`src/rtl/glitch_sequencer.sv`:
```
// Programmable glitch/parallel-output sequencer driven by an external instruction ROM.
// Each word either drives a byte plus glitch strobe for a timed interval, jumps, waits on a trigger, or halts.
module glitch_sequencer #(
    parameter int ADDR_W  = 8,
    parameter int DELAY_W = 32
) (
    input  logic               clk,
    input  logic               reset,
    input  logic               start,
    input  logic               abort,
    input  logic               trigger,
    output logic [ADDR_W-1:0]  instr_pt,
    input  logic [11:0]        instr,
    input  logic [DELAY_W-1:0] delay_len,
    output logic [7:0]         parallel_out,
    output logic               glitch,
    output logic               busy,
    output logic               done
);

    typedef enum logic [2:0] {
        S_IDLE,
        S_FETCH,
        S_EXEC,
        S_WAITTRIG,
        S_DONE
    } state_t;

    localparam logic [2:0] OP_OUT      = 3'b000;
    localparam logic [2:0] OP_JUMP     = 3'b010;
    localparam logic [2:0] OP_WAITTRIG = 3'b011;

    state_t             state;
    state_t             state_next;
    logic [ADDR_W-1:0]  pt_next;
    logic [7:0]         pout_next;
    logic               glitch_next;
    logic [DELAY_W-1:0] cnt;
    logic [DELAY_W-1:0] cnt_next;

    logic [2:0]         opcode;
    logic [7:0]         data_byte;
    logic               glitch_bit;
    logic [ADDR_W-1:0]  jump_target;
    logic [DELAY_W-1:0] delay_load;

    assign opcode      = instr[11:9];
    assign data_byte   = instr[8:1];
    assign glitch_bit  = instr[0];
    assign jump_target = ADDR_W'(data_byte);
    // A zero delay still occupies one EXEC cycle.
    assign delay_load  = (delay_len == '0) ? DELAY_W'(1) : delay_len;

    assign busy = (state != S_IDLE) && (state != S_DONE);
    assign done = (state == S_DONE);

    always_ff @(posedge clk) begin
        if (reset) begin
            state        <= S_IDLE;
            instr_pt     <= '0;
            parallel_out <= '0;
            glitch       <= 1'b0;
            cnt          <= '0;
        end else begin
            state        <= state_next;
            instr_pt     <= pt_next;
            parallel_out <= pout_next;
            glitch       <= glitch_next;
            cnt          <= cnt_next;
        end
    end

    always_comb begin
        state_next  = state;
        pt_next     = instr_pt;
        pout_next   = parallel_out;
        glitch_next = glitch;
        cnt_next    = cnt;

        if (abort) begin
            state_next  = S_IDLE;
            pt_next     = '0;
            pout_next   = '0;
            glitch_next = 1'b0;
            cnt_next    = '0;
        end else begin
            case (state)
                S_IDLE, S_DONE: begin
                    if (start) begin
                        state_next = S_FETCH;
                        pt_next    = '0;
                    end
                end
                S_FETCH: begin
                    // The ROM word is decoded and captured on the edge that ends FETCH.
                    case (opcode)
                        OP_OUT: begin
                            state_next  = S_EXEC;
                            pout_next   = data_byte;
                            glitch_next = glitch_bit;
                            cnt_next    = delay_load;
                        end
                        OP_JUMP: begin
                            state_next = S_FETCH;
                            pt_next    = jump_target;
                        end
                        OP_WAITTRIG: begin
                            state_next = S_WAITTRIG;
                        end
                        default: begin
                            state_next  = S_DONE;
                            glitch_next = 1'b0;
                        end
                    endcase
                end
                S_EXEC: begin
                    if (cnt <= DELAY_W'(1)) begin
                        state_next  = S_FETCH;
                        pt_next     = instr_pt + ADDR_W'(1);
                        glitch_next = 1'b0;
                        cnt_next    = '0;
                    end else begin
                        cnt_next = cnt - DELAY_W'(1);
                    end
                end
                S_WAITTRIG: begin
                    if (trigger) begin
                        state_next = S_FETCH;
                        pt_next    = instr_pt + ADDR_W'(1);
                    end
                end
                default: begin
                    state_next = S_IDLE;
                end
            endcase
        end
    end

endmodule
```
`config.mk`:
```
export PLATFORM = ihp-sg13g2
export DESIGN_NAME = glitch_sequencer
export DESIGN_NICKNAME = d
export VERILOG_FILES = /design/src/rtl/glitch_sequencer.sv
export SDC_FILE = /design/constraint.sdc
export NUM_CORES = 1
export LEC_CHECK = 0
export ABC_AREA = 1
export BUFFER_PORTS_ARGS = -buffer_cell sg13g2_buf_2
export CORE_UTILIZATION = 39
export DETAILED_ROUTE_END_ITERATION = 6
export GPL_TIMING_DRIVEN = 1
export PLACE_DENSITY = 0.65
export SLEW_MARGIN = 5
export SYNTH_ARGS = -nofsm -noshare
export SYNTH_HDL_FRONTEND = slang
export SYNTH_SLANG_ARGS = --single-unit
```
`constraint.sdc`:
```
create_clock -name clk -period 2.3 [get_ports clk]
set_input_delay 0.46 -clock clk [delete_from_list [all_inputs] [get_ports clk]]
set_output_delay 0.46 -clock clk [all_outputs]
set_load 0.005 [all_outputs]
```
==> results.ini, run 1 <==
[finish]
diodes = 0
final_cell_mix = 70 x a21oi_1, 67 x buf_2, 55 x nand2_1
seq_area_um2 = 2547
nNetsFinal = 626
fill_cells = 947
layout_commonest_cell = a21oi_1
multi_input_comb_area_um2 = 2869
fin_cells = 579
drive_above_1_share = 0.1503
area_growth_pct = 19.51

[die]
pin_count = 68
core-area_um2 = 14810
rows = 32
initial_core_util = 0.3977
taps = 0
dieArea_um2 = 24920
die_w_um = 157.9
fp.dieH_um = 157.9

[drt]
wl_metal3_um = 5429
wirelength_um = 12550
first_pass_iters = 4
wl_metal4_um = 386
drtAntennaViolNets = 0
drt_iter0_drc = 204
drcViolationCount = 0
vias_per_cell = 5.608
drt-wirelength-per-cell_um = 21.68
metal2_length_um = 6734
num_vias = 3247

[placement]
dp_hpwl_um = 10210
dp_cells = 566
io_buffers = 67
globalplace.congestion = 0.5039

[synthesis]
synth_warnings = 1
synth_xor_area_frac = 0.02219
synth_flop_cell = dfrbpq_1
yosys.area_share.simple = 0.2228
synth_cells = 440
synth_seq_cells = 52
synth_compound_area_frac = 0.2422
synth_comb_area_leader = compound AO/OA/AOI/OAI gates
synth.area.mux_share = 0
synth_cell_types = 29
ys_seq_area_frac = 0.4327
syn_area_um2 = 5888
syn_area_per_cell_um2 = 13.38

[cts]
cts_sinks = 52
post_cts_resized = 0
cts_hold_buffers = 0
clk_latency_ns = 0.24
htreeDepth = 3
cts.reportedPaths.clkPinSlew_ns = 0.05
postCtsSetupBuffers = 0
cts_buffers = 9
clockBufferDepth = 2
cts_tree = done
root_buffer = buf_4

[setup_path]
critical_path.max_fanout = 8
criticalPathCategory = flip-flop to flip-flop
r2r-end = cnt[16]
rr_worst_depth = 10
rrSetupSlack_ns = 0.58
r2r_start = state[1]
cp_slowest_cell = dfrbpq_1
cpMostUsedCell = inv_1
start_kind = flip-flop
cp-end-kind = flip-flop
crit_required_ns = 2.40
cp_cell_sequence = inv_1, nor2_1, inv_1, nor2_2, inv_1, a21oi_2, buf_1, buf_1, nand2_1, a221oi_1
arrival_ns = 1.82
critPathBufInv = 5
slowest_delay_ns = 0.19
critical_path.top_delay_family = buffers and inverters

[global_route]
grt_usage = 0.07069
antenna_found_initial = 0
overflow = 0
grt_pass1_vias = 3329
grt_max_degree = 9
grt_pass1_wl_um = 20200

[timing]
maxSlewViolCount = 0
drv_fanout = 0
skew_ns = 0.005241
finalCritPeriodShare = 0.7478
fmax_mhz = 581.4
setup_viol = 0
rsz0062_at_grt = false
final-hold-violation-count = 0
max_slew.worst_pin.slew_ns = 0.3906
fin_crit_ns = 1.720
tns_ns = 0
relSlewSlack = 0.8442

[power_and_ir_drop]
ir_drop_mv = 4.565
p_per_area_nw_per_um2 = 268.3
leakagePower_nw = 501.1

[worst_hold_path]
hold_depth = 2
min_from = parallel_out[6]
whs_endpoint = parallel_out[6]
worst_hold_path_type = flip-flop to flip-flop

[job]
cap_violations = 0

[status]
status = completed

power by group:
group          switching [mW]  total (mW)  internal [mW]
sequential             0.0123        1.26           1.25
clock                   0.207       0.357          0.150
combinational           0.172       0.271         0.0985
total                   0.391        1.89           1.50
flip-flops by register name, summed over array words and instances, names as in the netlist:
register and flops:
cnt 32, instr_pt 8, parallel_out 8, state 3
glitch 1
synthesized netlist by cell type (2+ instances only):
master    number  area (µm²)
a21oi_1       70       635.0
nand2_1       55       399.2
dfrbpq_1      52        2547
o21ai_1       51       462.7
inv_1         50       272.2
nor2_1        41       297.6
buf_1         16       116.1
nor3_1        16       145.2
a22oi_1       12       130.2
a21o_1        11       139.7
nor2b_1       10       90.72
nor4_1         9       97.98
nand3_1        8       72.58
xnor2_1        8       116.1
nand2b_1       5       45.36
nor2_2         4       43.55
nand4_1        3       32.66
a21oi_2        2       29.03
a221oi_1       2       29.03
and2_1         2       18.14
buf_8          2       47.17
inv_2          2       14.52
nand2_2        2       21.77
or2_1          2       18.14
tightest hold or removal path, stage by stage (launching register included):
cell	delay (ns)
dfrbpq_1	0.19
inv_1	0.03
a21oi_1	0.05
per-layer routing:
metal   vias to the layer above  GRT usage  share of wire
Metal4                        0          0          0.031
Metal2                     1437     0.1806           0.54
Metal5                        -          0              0
Metal3                       58     0.1099           0.43
Metal1                     1752          -              -
layout make-up:
cell class                      instances  share of cell area
Sequential cell                        52              0.3620
Tie cell                               52             0.05364
Clock inverter                          4            0.003094
Clock buffer                            9             0.01857
Multi-Input combinational cell        316              0.4077
Timing Repair Buffer                   94              0.1142
Inverter                               52             0.04074
how the worst max path moves through the flow:
| stage | startpoint | to | slack, ns | depth (start not counted) |
|---|---|---|---|---|
| after floorplan | instr[9] | cnt[30] | 0.85 | 8 |
| after global placement | state[2] | cnt[16] | 0.58 | 9 |
| after detailed placement | state[2] | cnt[16] | 0.58 | 9 |
| after CTS | state[2] | cnt[16] | 0.57 | 9 |
| after global routing | state[1] | instr_pt[5] | 0.35 | 11 |
| final | state[1] | cnt[16] | 0.58 | 10 |
per-stage QoR:
| step | area (µm²) | hold slack [ns] | utilization | total power [mW] | setup slack (ns) |
|---|---|---|---|---|---|
| 3_5_place_dp | 6884 | 0.2787 | 0.4650 | 1.547 | 0.5766 |
| 6_report | 7036 | 0.2955 | 0.4752 | 1.887 | 0.5800 |
| 4_1_cts | 7036 | 0.2942 | 0.4752 | 1.901 | 0.5701 |
| 3_3_place_gp | 6884 | 0.2763 | 0.4650 | 1.541 | 0.5764 |
| 2_1_floorplan | 6258 | 0.2734 | - | 1.457 | 0.8477 |
| 5_1_grt | 7036 | 0.3050 | 0.4752 | 1.974 | 0.3462 |
kinds of logic after synthesis:
| logic type | after synthesis |
|---|---|
| other | 1 |
| DFF | 52 |
| xor gates and xnor gates | 9 |
| buffers and inverters | 71 |
| AOI/OAI and AO/OA | 148 |
| and+or+nand+nor | 159 |
(Power assumes the default switching activity.)
==> run 2, diff against run 1 <==
--- a/config.mk
+++ b/config.mk
@@ -5,12 +5,12 @@
 export SDC_FILE = /design/constraint.sdc
 export NUM_CORES = 1
 export LEC_CHECK = 0
-export ABC_AREA = 1
+export ABC_AREA = 0
 export BUFFER_PORTS_ARGS = -buffer_cell sg13g2_buf_2
 export CORE_UTILIZATION = 39
 export DETAILED_ROUTE_END_ITERATION = 6
 export GPL_TIMING_DRIVEN = 1
-export PLACE_DENSITY = 0.65
+export PLACE_DENSITY = 0.64
 export SLEW_MARGIN = 5
 export SYNTH_ARGS = -nofsm -noshare
 export SYNTH_HDL_FRONTEND = slang
==> constraint.sdc (replaced) <==
create_clock -name clk -period 1.6 [get_ports clk]
set_input_delay 0.32 -clock clk [delete_from_list [all_inputs] [get_ports clk]]
set_output_delay 0.32 -clock clk [all_outputs]
set_load 0.005 [all_outputs]
==> run 2 against run 1 <==
Setup slack got worse by 0.49 ns. Area after synthesis rose by 4.6%. First-iteration DRC count fell by 5.4%. Count of clock-buffer cells in the layout did not move. Worst hold slack got worse by 0.041 ns. Maximum frequency rose by 14%. Via count rose by 1.9%. Design area rose by 5.3%. Clock skew rose by 0.0019 ns. Register-to-register slack got worse by 0.49 ns. Non-clock buffer count rose by 27. Critical path type unchanged. Largest cell class unchanged.
==> results.ini, run 2 <==
[synthesis]
ys_seq_area_frac = 0.4137
yosysMostFrequentCell = dfrbpq_1
yosys-top-cells-area = dfrbpq_1 41%, a21oi_1 5.6%, nand2_1 5.2%
synthTopCellsByCount = 52 x dfrbpq_1, 44 x nand2_1, 40 x nor2_1
synth_seq_cells = 52
yosysTopAreaCell = dfrbpq_1
synth_warnings = 1
syn_area_um2 = 6158
synth_flop_cell = dfrbpq_1
synth_top_area_share = 0.4137
syn_area_per_cell_um2 = 15.06
synth_cell_types = 33
synth_cells = 409

[drt]
drt-wirelength-per-cell_um = 25.03
vias_per_cell = 5.858
drcViolationCount = 0
drtAntennaViolNets = 0
drt_iter0_drc = 193
wirelength_um = 14140
first_pass_iters = 4
num_vias = 3310

[placement]
dp_slack_ns = 0.06794
dp_hpwl_um = 11570
io_buffers = 67
globalplace.congestion = 0.5395

[timing]
maxSlewViolCount = 0
setup_ws_ns = 0.09293
relSlewSlack = 0.8659
hold_ws_ns = 0.2549
drv_fanout = 0
fin_crit_ns = 1.507
fmax_mhz = 663.5
skew_ns = 0.007136
max_slew.worst_pin.slew_ns = 0.3362
setup_viol = 0
final-hold-violation-count = 0
finalCritPeriodShare = 0.9419

[die]
core-area_um2 = 15150
initial_core_util = 0.4064
rows = 32
fp.dieH_um = 160.7
dieArea_um2 = 25810
pin_count = 68
die_w_um = 160.7
taps = 0

[worst_hold_path]
worst_hold_path_type = input pin to flip-flop
min_from = instr[0]

[cts]
cts_buffers = 9
clk_latency_ns = 0.24
cts_hold_buffers = 0
root_buffer = buf_4
cts.reportedPaths.clkPinSlew_ns = 0.05
cts_tree = done
htreeDepth = 3
clockBufferDepth = 2
cts_sinks = 52

[power_and_ir_drop]
p_clk_frac = 0.204
ir_drop_mv = 3.475
p_per_area_nw_per_um2 = 333.3
p_switching_uw = 408.4
p_comb_frac = 0.080
leakagePower_nw = 507.9
p_int_mw = 2.060
sw_frac_of_total = 0.1654
power_frac_seq = 0.716

[finish]
largest_register_ffs = 32
seq_area_um2 = 2547
area_growth_pct = 20.30
final_cell_mix = 74 x buf_2, 52 x dfrbpq_1, 52 x tiehi
reg.largest.list = cnt: 32 flops, instr_pt: 8 flops, parallel_out: 8 flops
drive_above_1_share = 0.1646
layout_commonest_cell = buf_2
multi_input_comb_area_um2 = 3244
regMostFlops = cnt
fill_cells = 944
nNetsFinal = 612
diodes = 0

[setup_path]
critPathLaunch = cnt[12]
critical_path.max_fanout = 8
arrival_ns = 1.63
cp_cell_sequence = nor4_2, nand4_1, buf_2, nor4_2, o21ai_1, buf_1, a221oi_1, nor3_2
cpMostUsedCell = nor4_2
start_kind = flip-flop
slowest_delay_ns = 0.23
criticalPathCategory = flip-flop to flip-flop
r2r_start = cnt[12]
crit_required_ns = 1.72
cp-end-kind = flip-flop
cp_slowest_cell = dfrbpq_1

[global_route]
antenna_found_initial = 0
grt_pass1_vias = 3417
grt_usage = 0.07484
grt_max_degree = 9
overflow = 0
grt_pass1_wl_um = 22310

[job]
cap_violations = 0

[status]
status = completed

==> run 2: cell count changes after synthesis, sizes merged, moves of 5 or more <==
cell,delta
mux2,+16
nand2,-13
a21oi,-34
a21o,-8
a22oi,+13
nor4,+10
buf,+10
inv,-41
or2,+8
o21ai,-28
xor2,+9
nor2,-5
a221oi,+6
==> run 2: timing repair <==
item / in CTS / in global routing
setup buffers: 0 / 2
endpoints found under the setup margin: 0 / 28
gates resized for setup: 0 / 2
==> run 2: worst paths after layout <==
path / to / slack (ns) / depth (start not counted)
max: instr_pt[3] / 0.09 / 8
min: glitch / 0.25 / 3
max reg2reg: instr_pt[3] / 0.09 / 8
min reg2reg: parallel_out[7] / 0.30 / 2
==> run 2: cells by family after synthesis <==
group,after synthesis,synth area share
flip-flops,52,0.4137
multiplexers,16,0.04715
buffers and inverters,40,0.06012
other,1,0.001179
XOR/XNOR,22,0.05186
AO/OA/AOI/OAI,97,0.1590
AND/OR/NAND/NOR,181,0.2670
==> run 2: power groups by stage <==
stage                     clock network, mW  logic [mW]  registers, mW
after floorplan                           0       0.111           1.79
after global placement                    0       0.189           1.79
after detailed placement                  0       0.192           1.79
after CTS                             0.525       0.193           1.77
after global routing                  0.577       0.218           1.76
final                                 0.505       0.197           1.77
==> run 2: area by class of cell <==
type | instances | area share
repair buffers | 121 | 0.1386
multi-input cells | 316 | 0.4379
flip-flops and latches | 52 | 0.3439
tie cells | 52 | 0.05094
inverters | 11 | 0.008082
clock buffers | 9 | 0.01763
clock inverters | 4 | 0.002939
==> run 2: worst max-delay path, delay by kind of cell, from the launching register on <==
family / cells / cell delay [ns]
and+or+nand+nor: 4 / 0.55
buffers and inverters: 2 / 0.31
AOI/OAI and AO/OA: 2 / 0.30
DFF: 1 / 0.23
==> run 2: routing by layer <==
metal	global-route usage	vias up	wire length (µm)
Metal5	0	-	0
Metal1	-	1759	-
Metal4	0.0003504	0	419
Metal3	0.1211	80	6562
Metal2	0.1852	1471	7158
==> run 2: stage by stage <==
step	cell area (µm²)	instances	util	setup TNS [ns]	power, mW
2_1_floorplan	6528	460	-	0	1.903
3_3_place_gp	7221	550	0.4765	0	1.983
3_5_place_dp	7221	550	0.4765	0	1.986
4_1_cts	7374	563	0.4866	0	2.484
5_1_grt	7408	565	0.4889	-0.02373	2.559
6_report	7408	565	0.4889	0	2.469
==> run 3, diff against run 2 <==
--- a/config.mk
+++ b/config.mk
@@ -7,11 +7,12 @@
 export LEC_CHECK = 0
 export ABC_AREA = 0
 export BUFFER_PORTS_ARGS = -buffer_cell sg13g2_buf_2
+export CAP_MARGIN = 20
 export CORE_UTILIZATION = 39
 export DETAILED_ROUTE_END_ITERATION = 6
 export GPL_TIMING_DRIVEN = 1
 export PLACE_DENSITY = 0.64
-export SLEW_MARGIN = 5
+export SLEW_MARGIN = 10
 export SYNTH_ARGS = -nofsm -noshare
 export SYNTH_HDL_FRONTEND = slang
 export SYNTH_SLANG_ARGS = --single-unit
==> constraint.sdc (replaced) <==
create_clock -name clk -period 1.53 [get_ports clk]
set_input_delay 0.306 -clock clk [delete_from_list [all_inputs] [get_ports clk]]
set_output_delay 0.306 -clock clk [all_outputs]
set_load 0.005 [all_outputs]
==> run 3 against run 2 <==
Clock skew up 0.0034 ns. Count of clock-buffer cells in the layout unchanged. Utilization grew 0.91 points. Non-clock buffer count increased by 6. Total power grew 5.2%. Largest cell class unchanged.
==> results.ini, run 3 (synthesis gave the netlist of run 2 again) <==
[status]
status = completed

[worst_hold_path]
worst_hold_path_type = input pin to flip-flop
min_from = instr[0]
whs_endpoint = glitch
hold_depth = 3

[die]
taps = 0
pin_count = 68
dieArea_um2 = 25810
rows = 32
core-area_um2 = 15150
die_w_um = 160.7
fp.dieH_um = 160.7
initial_core_util = 0.4064

[timing]
rsz0062_at_grt = false
relSlewSlack = 0.8757
final-hold-violation-count = 0
max_slew.worst_pin.slew_ns = 0.3117
skew_ns = 0.01050
fin_crit_ns = 1.418
drv_fanout = 0
setup_viol = 0
fmax_mhz = 705.0
finalCritPeriodShare = 0.9271
tns_ns = 0
maxSlewViolCount = 0

[finish]
layout_commonest_cell = buf_2
final_cell_mix = 75 x buf_2, 52 x dfrbpq_1, 52 x tiehi
diodes = 0
fill_cells = 934
final_area_um2 = 7546
area_growth_pct = 22.54
regMostFlops = cnt
multi_input_comb_area_um2 = 3273
drive_above_1_share = 0.1786
seq_area_um2 = 2547
nNetsFinal = 618
reg.largest.list = cnt: 32 flops, instr_pt: 8 flops, parallel_out: 8 flops
largest_register_ffs = 32

[cts]
cts_hold_buffers = 0
cts_buffers = 9
root_buffer = buf_4
htreeDepth = 3
clockBufferDepth = 2
clk_latency_ns = 0.24
cts_tree = done
cts.reportedPaths.clkPinSlew_ns = 0.05
cts_sinks = 52

[drt]
wl_metal3_um = 6563
drt-wirelength-per-cell_um = 25.00
wl_metal4_um = 377
first_pass_iters = 4
metal2_length_um = 7335
drtAntennaViolNets = 0
vias_per_cell = 5.883
drt_iter0_drc = 247
wirelength_um = 14280
drcViolationCount = 0
num_vias = 3359

[placement]
placed_area_um2 = 7325
globalplace.congestion = 0.5430
dp_hpwl_um = 11670
io_buffers = 67

[global_route]
grt_pass1_wl_um = 22380
grt_usage = 0.07538
antenna_found_initial = 0
grt_pass1_vias = 3416
grt_max_degree = 9
overflow = 0

[setup_path]
r2r-end = cnt[24]
r2r_start = cnt[6]
rr_worst_depth = 9
arrival_ns = 1.53
crit_required_ns = 1.64
critical_path.max_fanout = 7
start_kind = flip-flop
criticalPathCategory = flip-flop to flip-flop
critPathLaunch = cnt[6]
cp-end-kind = flip-flop
rrSetupSlack_ns = 0.11

[job]
cap_violations = 0

[power_and_ir_drop]
leakagePower_nw = 501.4
ir_drop_mv = 9.576
p_per_area_nw_per_um2 = 344.1

## run 3: timing repair
| action | 4_1_cts | 5_1_grt |
|---|---|---|
| resized for setup | 0 | 8 |
| gates cloned | 0 | 0 |
| setup buffers | 1 | 1 |
| pin swaps | 1 | 2 |
| endpoints found under the setup margin | 1 | 17 |
## run 3: power breakdown
part           internal (mW)  total [mW]  switching, mW
clock network          0.225       0.538          0.312
registers               1.84        1.85        0.00694
logic                 0.0912       0.211          0.119
total                   2.16        2.60          0.438
## run 3: layer usage
layer / track usage / part of all wire / vias up
Metal5: 0 / 0 / -
Metal4: 0 / 0.026 / 0
Metal3: 0.1227 / 0.46 / 78
Metal2: 0.1859 / 0.51 / 1510
Metal1: - / - / 1771
## run 3: critical path: stages (launching register included)
cell,delay (ns)
dfrbpq_1,0.20
nor4_2,0.17
nand4_1,0.13
buf_2,0.14
buf_1,0.11
nor3_1,0.16
buf_1,0.12
xor2_1,0.11
a22oi_1,0.07
nor2_1,0.08
## run 3: area by class of cell
type,count,area share
Clock buffer,9,0.01731
Clock inverter,4,0.002885
Inverter,11,0.007935
Multi-Input combinational cell,316,0.4338
Sequential cell,52,0.3376
Tie cell,52,0.05001
Timing Repair Buffer,127,0.1505
## run 3: worst max path at each step
stage | slack (ns) | end | cells after the start
finish | 0.11 | cnt[24] | 9
global route | 0.001 | cnt[10] | 8
CTS | 0.02 | instr_pt[2] | 8
detailed placement | 0.01 | instr_pt[2] | 7
global placement | 0.08 | instr_pt[2] | 7
floorplan | 0.1 | instr_pt[5] | 10
## run 3: through the flow
step	power, mW	utilization	std cells	setup slack (ns)	hold WS [ns]
6_report	2.596	0.4980	571	0.1116	0.2423
5_1_grt	2.689	0.4980	571	0.001379	0.2179
4_1_cts	2.606	0.4944	570	0.02500	0.2259
3_5_place_dp	2.079	0.4834	556	0.01421	0.2909
3_3_place_gp	2.076	0.4834	556	0.08155	0.2884
2_1_floorplan	1.990	-	460	0.09626	0.2742
